## config.mk

```make
export PLATFORM = asap7
export DESIGN_NAME = regfile_write_arbiter
export DESIGN_NICKNAME = d
export VERILOG_FILES = /design/src/rtl/regfile_write_arbiter.sv
export SDC_FILE = /design/constraint.sdc
export NUM_CORES = 1
export LEC_CHECK = 0
export CAP_MARGIN = 20
export CORE_MARGIN = 1
export CORE_UTILIZATION = 26
export CORNER = TC
export DETAILED_ROUTE_END_ITERATION = 8
export DONT_BUFFER_PORTS = 1
export GPL_ROUTABILITY_DRIVEN = 0
export PLACE_DENSITY_LB_ADDON = 0.15
export SYNTH_ARGS = -nofsm -noshare
export SYNTH_HDL_FRONTEND = slang
export SYNTH_SLANG_ARGS = --single-unit
```

## constraint.sdc

```tcl
# times in ps, capacitances in fF
create_clock -name clk -period 450 [get_ports clk]
set_input_delay 90 -clock clk [delete_from_list [all_inputs] [get_ports clk]]
set_output_delay 90 -clock clk [all_outputs]
set_load 10 [all_outputs]
```

## src/rtl/regfile_write_arbiter.sv

```systemverilog
// Two-requester register-file write arbiter with one-cycle write latency and a pending scoreboard.
// Define REGARB_ROUND_ROBIN_EN for round-robin arbitration; fixed priority (A wins) otherwise.
module regfile_write_arbiter (
  input  logic       clk,
  input  logic       rst,
  input  logic       stall,
  input  logic       a_valid,
  input  logic [2:0] a_addr,
  input  logic [7:0] a_data,
  output logic       a_ready,
  input  logic       b_valid,
  input  logic [2:0] b_addr,
  input  logic [7:0] b_data,
  output logic       b_ready,
  output logic       rf_enable,
  output logic [2:0] rf_addr,
  output logic [7:0] rf_data,
  input  logic [2:0] rd_addr1,
  input  logic [2:0] rd_addr2,
  output logic       rd_hazard1,
  output logic       rd_hazard2,
  output logic [7:0] pending
);

  logic       open;
  logic       gnt_a, gnt_b, xfer;
  logic [2:0] x_addr;
  logic [7:0] x_data;
  logic [7:0] set_mask, clr_mask;

  // Readies are gated by reset so nothing is accepted in a reset cycle.
  assign open = rst & ~stall;

`ifdef REGARB_ROUND_ROBIN_EN
  logic ptr;  // 0: A preferred, 1: B preferred

  assign a_ready = open & (~ptr | ~b_valid);
  assign b_ready = open & ( ptr | ~a_valid);

  always_ff @(posedge clk) begin
    if (!rst)
      ptr <= 1'b0;
    else if ((gnt_a & ~ptr) | (gnt_b & ptr))
      ptr <= ~ptr;
  end
`else
  assign a_ready = open;
  assign b_ready = open & ~a_valid;
`endif

  assign gnt_a  = a_valid & a_ready;
  assign gnt_b  = b_valid & b_ready;
  assign xfer   = gnt_a | gnt_b;
  assign x_addr = gnt_a ? a_addr : b_addr;
  assign x_data = gnt_a ? a_data : b_data;

  always_comb begin
    set_mask = 8'd0;
    clr_mask = 8'd0;
    if (xfer)      set_mask = 8'd1 << x_addr;
    if (rf_enable) clr_mask = 8'd1 << rf_addr;
  end

  // A same-edge set wins over the clear of the write draining this cycle.
  always_ff @(posedge clk) begin
    if (!rst) begin
      rf_enable <= 1'b0;
      rf_addr   <= 3'd0;
      rf_data   <= 8'd0;
      pending   <= 8'd0;
    end else begin
      rf_enable <= xfer;
      pending   <= (pending & ~clr_mask) | set_mask;
      if (xfer) begin
        rf_addr <= x_addr;
        rf_data <= x_data;
      end
    end
  end

  assign rd_hazard1 = pending[rd_addr1] | (xfer & (x_addr == rd_addr1));
  assign rd_hazard2 = pending[rd_addr2] | (xfer & (x_addr == rd_addr2));

endmodule
```

# Word level (Yosys, flattened, before mapping)
# Index checks and enable logic that the tools add are counted.
# classes
bitwise,14
n_eq_ne,2
n_mux,8
n_shift,2
magnitude_cmp,2
# op_table
operator,count
8-bit 2-to-1 mux,3
"1-bit by 3-bit << shifter with 8-bit output, first input constant",2
8-bit bitwise AND,1
"3-bit by 4-bit less-than comparator with 1-bit output, second input constant",2
8-bit NOT,1
8-bit OR,1
1-bit bitwise AND,6
1-bit binary-select mux with 3-bit select,2
3-bit equality test,2
3-bit 2-to-1 mux,1
1-bit OR,3
1-bit 2-to-1 mux,2
1-bit NOT,2
# totals
register_bits,20
output_inout_bits,24
inputBits,33

# Logic depth before layout (Yosys ltp)
# Gate-level depths: netlist of the first run.
# logic_depth
depth_word,7
depth_mapped,7

# Worst setup path before layout of the first run
# OpenSTA, ideal clock, no wires.
# synth_path
path_type,input-to-output
from,input a_valid
to,output rd_hazard1
required_ps,360.0
path_buffers,1
arrival_ps,279.3
stages,6
setup_slack_ps,80.7
path_cell_list,BUFx6f > NOR2x1 > OR3x2 > OR3x1 > AO221x1 > AOI22x1
# synth_via
elab_chain_cells,6
# synth_rtl
item,line,text
"start, declared",7,"input logic a_valid,"
1-bit NOT,48,assign b_ready = open & ~a_valid;
1-bit bitwise AND,48,
1-bit bitwise AND,52,assign gnt_b = b_valid & b_ready;
1-bit OR,53,assign xfer = gnt_a | gnt_b;
1-bit bitwise AND *,81,assign rd_hazard1 = pending[rd_addr1] | (xfer & (x_addr == rd_addr1));
1-bit OR *,81,
"end, declared",20,"output logic rd_hazard1,"
# Every way passes the cells marked *; elsewhere a longest branch is shown, timed or not.

# Worst setup path in the final report of the first run
# layout_path
from,input rst
to,output rd_hazard1
# layout_via
elab_chain_cells,6
# layout_rtl
item,line,text
"start, declared",5,"input logic rst,"
1-bit bitwise AND *,32,assign open = rst & ~stall;
1-bit bitwise AND (on tied branches),"51, 48",
3-bit 2-to-1 mux or 1-bit bitwise AND (tied branches),"54, 52",
3-bit equality test or 1-bit OR (tied branches),"81, 53",
1-bit bitwise AND *,81,
1-bit OR *,81,
# Marks and branches as above.

==> results of run 1 <==
## per-stage QoR
step	area [um2]	power [mW]	setup slack [ps]	hold WS, ps
floorplan	21.26	0.09749	80.67	105.8
global placement	22.15	0.09582	58.46	97.91
detailed placement	22.15	0.09593	54.76	97.51
CTS	22.48	0.1222	53.69	38.02
global route	22.48	0.1250	44.27	38.01
finish	22.48	0.1209	52.07	41.14
## synth_stat cells, drive strengths merged, types with 4 or more instances
library cell,n,area share
AND2,13,0.064
AND3,6,0.025
AO21,10,0.041
AO221,4,0.027
AO32,7,0.038
BUF,10,0.049
DFFHQN,20,0.27
INV,35,0.078
NAND2,8,0.033
NOR2,4,0.016
OA21,17,0.082
OA211,7,0.038
OA22,7,0.048
OR3,11,0.046
OR4,5,0.024
## registers in the layout, indices dropped and copies added, names as in the netlist
name       count
rf_enable      1
rf_addr        3
rf_data        8
pending        8
## per-layer routing
layer  global-route usage  vias to the layer above  part of all wire
M1                      -                      620                 -
M2                0.09908                      810              0.35
M3                 0.1039                      110              0.46
M4                0.02924                       36              0.11
M5                0.01945                        0             0.069
M6                      0                        0                 0
M7                      0                        -                 0
## worst max-delay path, stage by stage
cell and delay [ps]:
INVx3 12, OR3x2 57, INVx3 32, OAI21x1 21, AO221x1 36, AOI22x1 52
## final timing paths
check,start,cells after the start,slack (ps),to
setup reg to reg,rf_enable$_SDFF_PN0_,5,202,pending[1]$_SDFF_PN0_
hold / removal,rst,1,41,pending[0]$_SDFF_PN0_
hold reg to reg,rf_addr[0]$_SDFFE_PN0P_,3,106,pending[0]$_SDFF_PN0_
setup / recovery,rst,6,52,rd_hazard1
## power by group through the flow
stage	clock network [mW]	logic [mW]	registers [mW]
after detailed placement	0	0.0362	0.0597
after global placement	0	0.0361	0.0597
after floorplan	0	0.0380	0.0595
after CTS	0.0286	0.0363	0.0574
final	0.0277	0.0359	0.0574
after global routing	0.0301	0.0373	0.0575
## kinds of logic (layout without fill, tap and decap cells)
| kind of cell | Yosys count | count (layout) | synth area share |
|---|---|---|---|
| DFF | 20 | 20 | 0.2743 |
| and+or+nand+nor | 52 | 52 | 0.2353 |
| buffers and inverters | 45 | 39 | 0.1269 |
| AOI/OAI and AO/OA | 62 | 62 | 0.3635 |
## area by class of cell
cell class / count / area, um2 / share of cell area
clock buffers: 4 / 0.3353 / 0.01492
inverters: 35 / 1.662 / 0.07393
multi-input cells: 114 / 12.73 / 0.5661
flip-flops and latches: 20 / 5.832 / 0.2594
well taps: 66 / 1.925 / 0.08560
==> run metrics, run 1 <==
Hold Buf Count CTS=0; Seq pwr share=0.475; CTS Sinks=20; via/cell ratio=6.594; fmax=2513 MHz; share of layout cells above drive strength 1=0.3468; post-placement cell count=235; # IOs=57; fraction of registers with async set/reset=0; Antenna Cells=0; Post-DRT Antenna Nets=0; Setup crit start kind=input pin; final core utilization=0.2815; clk slew on worst S/H paths=36 ps; outcome=complete, no violations; Final Skew=3.068 ps; Crit. End Element=primary output; worst-margin pin slew=124.4 ps; maximum fanout count along the critical path=28; first-pass GRT wire length=798 um; Arr. time, crit path=308 ps; Area growth syn-to-layout=5.760%; Net Switching=0.04237 mW; required time of the critical path=360 ps; Int Pwr=0.07853 mW; Leak=17.66 nW; Final Max Slew Viols=0; Initial DRT Pass Iterations=4; sequential fraction of the synthesis area=0.2743; Post-Syn Area per Cell=0.1188 um2; DRT iter0 DRCs=42; Fill cells=389; final std cells w/o fill=239; M4 WL post-DR=60 um; GRT Util Overall=0.05147; Final nets=207; number of max-cap violations=0; synthesized flop and latch total=20; CTS resizes=0; M3 wire len=240 um; wire length on M2=185 um; Final period util=0.8843; vias in the first global route=1604; Netlist Area Pre-Place=21.26 um2; Synth warnings=1; Worst Hold Class=input pin to flip-flop; RSZ-0062 raised after global routing=no; Syn Nets=212; minimum clock period=397.9 ps; count of cell types in the netlist=30; most common cell after layout, fill and taps aside=INVx1; combinational power share=0.297; DP Wirelength=428.6 um; Post-Synthesis Cells=179; worst-skew pair later-pin latency=47 ps; Initial Util=0.2662; # DRC=0; largest net degree at the start of global routing=29; Post-Route WL=523 um; Num CTS Buffers=3; Peak supply drop=1255 uV; htree depth=1; Setup CP Type=input pin to primary output; Most used DFF post-synth=DFFHQNx1; root buf cell=BUFx2; GR Overflow Total=0; port buffer count=0; switch share=0.3504; WL/cell=2.188 um; sum of negative setup slack=0 ps; Final setup viols=0; clock buffer depth=2; Slew headroom=0.6112; Hold Fails Final Rpt=0; Core Area=79.87 um2; most frequent cells in the layout=31 x INVx1, 20 x DFFHQNx1, 17 x OA21x2; Post-CTS Setup Repair Bufs=0; row count=33; CTS tree=done; Clk pwr share=0.229; Die Width=11.04 um; Via Count=1576; PwrDens=5378 nW/um2; die height=11.04 um; Die Area=121.9 um2
No activity file was read; power rests on OpenSTA's default activity.
==> run 2: changes to the inputs <==
--- a/config.mk
+++ b/config.mk
@@ -7,12 +7,12 @@
 export LEC_CHECK = 0
 export CAP_MARGIN = 20
 export CORE_MARGIN = 1
-export CORE_UTILIZATION = 26
+export CORE_UTILIZATION = 40
 export CORNER = TC
 export DETAILED_ROUTE_END_ITERATION = 8
 export DONT_BUFFER_PORTS = 1
 export GPL_ROUTABILITY_DRIVEN = 0
-export PLACE_DENSITY_LB_ADDON = 0.15
+export PLACE_DENSITY = 0.56
 export SYNTH_ARGS = -nofsm -noshare
 export SYNTH_HDL_FRONTEND = slang
 export SYNTH_SLANG_ARGS = --single-unit
==> run metrics, run 2 (same netlist as run 1, synthesis figures left out) <==
GR Overflow Total=0 (unchanged); Crit path largest cell delay=57 ps (about the same); Setup crit start kind=input pin; Peak supply drop=1149 uV (-8.5%); sum of negative setup slack=0 ps (unchanged); Fill cells=263 (-32%); hold_ws=54.96 ps (+13.82 ps); Antenna Cells=0 (unchanged); Register Area=5.832 um2 (unchanged); family with the most delay on the worst path=compound AO/OA/AOI/OAI gates; Num CTS Buffers=3 (unchanged); slowest CP cell=OR3x2; Most common cell on crit path=INVx3; largest net degree at the start of global routing=29 (unchanged); WL/cell=2.009 um (-8.2%); Initial DRT Pass Iterations=2 (-2); Net Switching=0.04216 mW (-0.50%); Post-CTS Setup Repair Bufs=0 (unchanged); Worst Hold Class=input pin to flip-flop; worst-margin pin slew=123.9 ps (-0.4601 ps); Final Cell Area=22.07 um2 (-1.8%); PwrDens=5468 nW/um2 (+1.7%); maximum fanout count along the critical path=28 (unchanged); required time of the critical path=360 ps (about the same); Int Pwr=0.07852 mW (about the same); switch share=0.3493 (-0.001113); final core utilization=0.4346 (+0.1531); row count=26 (-21%); Hold Buf Count CTS=0 (unchanged); Initial Util=0.4185 (+0.1523); Final Max Slew Viols=0 (unchanged); GRT Util Overall=0.06333 (+0.01186); root buf cell=BUFx2; fmax=2521 MHz (+0.30%); CP Cell Sequence=INVx3 > OR3x2 > INVx3 > OAI21x1 > AO221x1 > AOI22x1; most common cell after layout, fill and taps aside=INVx1; DP Wirelength=368.2 um (-14%); # DRC=0 (unchanged); via/cell ratio=7.013 (+6.4%); Worst Hold Depth=1 (unchanged); die height=9.290 um (-16%); number of max-cap violations=0 (unchanged); Critical path buffers and inverters=2 (unchanged); Worst path depth=6 (unchanged); Area growth syn-to-layout=3.839%; RSZ-0062 raised after global routing=no; minimum clock period=396.7 ps (-1.194 ps); Arr. time, crit path=307 ps (about the same); combinational power share=0.297 (about the same); Die Area=86.30 um2 (-29%); Final Skew=3.432 ps (+0.3637 ps); most frequent cells in the layout=31 x INVx1, 20 x DFFHQNx1, 17 x OA21x2; first-pass GRT wire length=714 um (-11%); DP Area=21.74 um2 (-1.8%); CTS tree=done; Die Width=9.290 um (-16%); Slew headroom=0.6127 (+0.001437); DRT iter0 DRCs=59 (+40%); htree depth=1 (unchanged); Hold Fails Final Rpt=0 (unchanged); share of layout cells above drive strength 1=0.3468 (unchanged); # IOs=57 (unchanged); Final setup viols=0 (unchanged); clk slew on worst S/H paths=35 ps (about the same); area of the multi-input gates=12.73 um2 (unchanged); Post-DRT Antenna Nets=0 (unchanged); CTS Sinks=20 (unchanged); Final period util=0.8816 (-0.002653); Core Area=50.80 um2 (-36%); Clk pwr share=0.228 (about the same); clock buffer depth=2 (unchanged); Largest regs=pending: 8 flops, rf_data: 8 flops, rf_addr: 3 flops; Leak=17.66 nW (unchanged); Final nets=207 (unchanged); port buffer count=0 (unchanged); outcome=complete, no violations; Seq pwr share=0.475 (about the same); worst-skew pair later-pin latency=47 ps (about the same); Post-Route WL=452 um (-14%); FF-to-FF path depth=5 (unchanged); Via Count=1578 (+0.13%); Crit. End Element=primary output; CTS resizes=0 (unchanged); vias in the first global route=1528 (-4.7%); Setup CP Type=input pin to primary output
## run 2: final timing paths
kind	start	to	slack, ps
max	rst	rd_hazard1	53
min	rst	pending[0]$_SDFF_PN0_	55
max reg2reg	rf_enable$_SDFF_PN0_	pending[1]$_SDFF_PN0_	203
min reg2reg	rf_addr[1]$_SDFFE_PN0P_	pending[0]$_SDFF_PN0_	108
## run 2: power by group through the flow
stage	clock (mW)	combinational (mW)	sequential, mW
final	0.0275	0.0358	0.0573
after global routing	0.0294	0.0371	0.0575
after CTS	0.0278	0.0360	0.0573
after detailed placement	0	0.0359	0.0597
after global placement	0	0.0358	0.0597
after floorplan	0	0.0380	0.0595
## run 2: layout make-up
class / count / share of cell area
Multi-Input combinational cell: 114 / 0.5766
Sequential cell: 20 / 0.2642
Tap cell: 52 / 0.06869
Inverter: 35 / 0.07530
Clock buffer: 4 / 0.01519
## run 2: per-stage QoR
step / power (mW) / setup slack (ps) / std cells
finish: 0.1207 / 53.26 / 225
global route: 0.1240 / 47.33 / 225
CTS: 0.1211 / 55.69 / 225
detailed placement: 0.09554 / 59.60 / 221
global placement: 0.09550 / 63.79 / 221
floorplan: 0.09749 / 80.67 / 179
## run 2: layer usage
metal / routed length (um) / global-route usage
M4: 52 / 0.04032
M7: 0 / 0
M5: 35 / 0.02594
M6: 0 / 0
M2: 151 / 0.1134
M3: 212 / 0.1296
==> run 3: changes to the inputs <==
--- a/config.mk
+++ b/config.mk
@@ -12,7 +12,6 @@
 export DETAILED_ROUTE_END_ITERATION = 8
 export DONT_BUFFER_PORTS = 1
 export GPL_ROUTABILITY_DRIVEN = 0
-export PLACE_DENSITY = 0.56
 export SYNTH_ARGS = -nofsm -noshare
 export SYNTH_HDL_FRONTEND = slang
 export SYNTH_SLANG_ARGS = --single-unit
==> run metrics, run 3 (same netlist as run 1, synthesis figures left out) <==
outcome=complete, no violations; GRT Util Overall=0.06423 (+0.0008988); worst-margin pin slew=124.7 ps (+0.7278 ps); share of layout cells above drive strength 1=0.3468 (unchanged); Initial DRT Pass Iterations=2 (unchanged); port buffer count=0 (unchanged); Die Area=86.30 um2 (unchanged); root buf cell=BUFx2; total power=0.1205 mW (-0.15%); Post-DRT Antenna Nets=0 (unchanged); Slew headroom=0.6104 (-0.002274); largest net degree at the start of global routing=29 (unchanged); Setup crit start kind=flip-flop; Post-Place Setup Slack=62.36 ps (+2.761 ps); Clk pwr share=0.227 (about the same); Setup CP Type=flip-flop to primary output; Arr. time, crit path=302 ps (-4 ps); # IOs=57 (unchanged); CTS resizes=0 (unchanged); first-pass GRT wire length=718 um (+0.56%); number of max-cap violations=0 (unchanged); fmax=2549 MHz (+1.1%); Worst Hold Class=input pin to flip-flop; Post-CTS Setup Repair Bufs=0 (unchanged); final core utilization=0.4346 (unchanged); DP Wirelength=370.2 um (+0.54%); Final Max Slew Viols=0 (unchanged); combinational power share=0.297 (about the same); Int Pwr=0.07854 mW (about the same); Final period util=0.8717 (-0.009950); Fill cells=273 (+3.8%); Peak supply drop=1293 uV (+13%); Final Skew=2.011 ps (-1.421 ps); Hold Fails Final Rpt=0 (unchanged); most common cell after layout, fill and taps aside=INVx1; Final nets=207 (unchanged); worst-skew pair later-pin latency=45 ps (about the same); WL/cell=2.004 um (-0.22%); Post-Route WL=451 um (-0.22%); via/cell ratio=7.151 (+2.0%); maximum fanout count along the critical path=4 (-86%); Die Width=9.290 um (unchanged); Largest regs=pending: 8 flops, rf_data: 8 flops, rf_addr: 3 flops; CTS Sinks=20 (unchanged); die height=9.290 um (unchanged); Leak=17.66 nW (unchanged); Final Cell Area=22.07 um2 (unchanged); required time of the critical path=360 ps (about the same); vias in the first global route=1532 (+0.26%); row count=26 (unchanged); DP Area=21.74 um2 (unchanged); minimum clock period=392.3 ps (-4.477 ps); Num CTS Buffers=3 (unchanged); # DRC=0 (unchanged); clock buffer depth=2 (unchanged); clk slew on worst S/H paths=36 ps (about the same); CTS tree=done; Hold Buf Count CTS=0 (unchanged); htree depth=1 (unchanged); sum of negative setup slack=0 ps (unchanged); Area growth syn-to-layout=3.839% (unchanged); Final setup viols=0 (unchanged); fin worst setup slack=57.74 ps (+4.477 ps); Via Count=1609 (+2.0%); Initial Util=0.4185 (unchanged); switch share=0.3482 (-0.001123); Seq pwr share=0.476 (about the same); Core Area=50.80 um2 (unchanged); PwrDens=5460 nW/um2 (-0.15%); most frequent cells in the layout=31 x INVx1, 20 x DFFHQNx1, 17 x OA21x2; Antenna Cells=0 (unchanged); DRT iter0 DRCs=41 (-31%); GR Overflow Total=0 (unchanged); RSZ-0062 raised after global routing=no; R2R setup slack=204 ps (about the same); Crit. End Element=primary output; Net Switching=0.04196 mW (-0.47%)
run 3: cell counts in the layout (fill, tap and decap cells not counted):
No cell type changed its count.
run 3: layer usage:
metal,wire [um],track usage
M7,0,0
M6,0,0
M5,35,0.02790
M4,63,0.04173
M3,207,0.1296
M2,145,0.1149
run 3: worst max-delay path, stage by stage (launching register included):
cell      delay [ps]
DFFHQNx1          54
INVx1             57
OA211x2           47
INVx1              8
OA211x2           35
AOI22x1           51
run 3: worst paths after layout:
path	from	to	cells past startpoint
worst max-delay path	pending[5]$_SDFF_PN0_	rd_hazard1	5
worst min-delay path	rst	pending[0]$_SDFF_PN0_	1
worst max register to register	rf_enable$_SDFF_PN0_	pending[2]$_SDFF_PN0_	5
worst min register to register	rf_addr[1]$_SDFFE_PN0P_	pending[0]$_SDFF_PN0_	3
run 3: power groups by stage:
stage	clock [mW]	sequential, mW	combinational, mW
after floorplan	0	0.0595	0.0380
after global routing	0.0287	0.0575	0.0372
after global placement	0	0.0597	0.0357
after detailed placement	0	0.0597	0.0359
final	0.0273	0.0574	0.0358
after CTS	0.0273	0.0574	0.0360
run 3: layout make-up:
class                      count  area, um2  area share
multi-input combinational    114      12.73      0.5766
sequential                    20      5.832      0.2642
inverter                      35      1.662     0.07530
tap                           52      1.516     0.06869
clock buffer                   4     0.3353     0.01519
run 3: through the flow:
step | hold slack [ps] | instances
4_1_cts | 39.44 | 225
5_1_grt | 36.95 | 225
3_5_place_dp | 97.52 | 221
6_report | 40.73 | 225
2_1_floorplan | 105.8 | 179
3_3_place_gp | 96.42 | 221
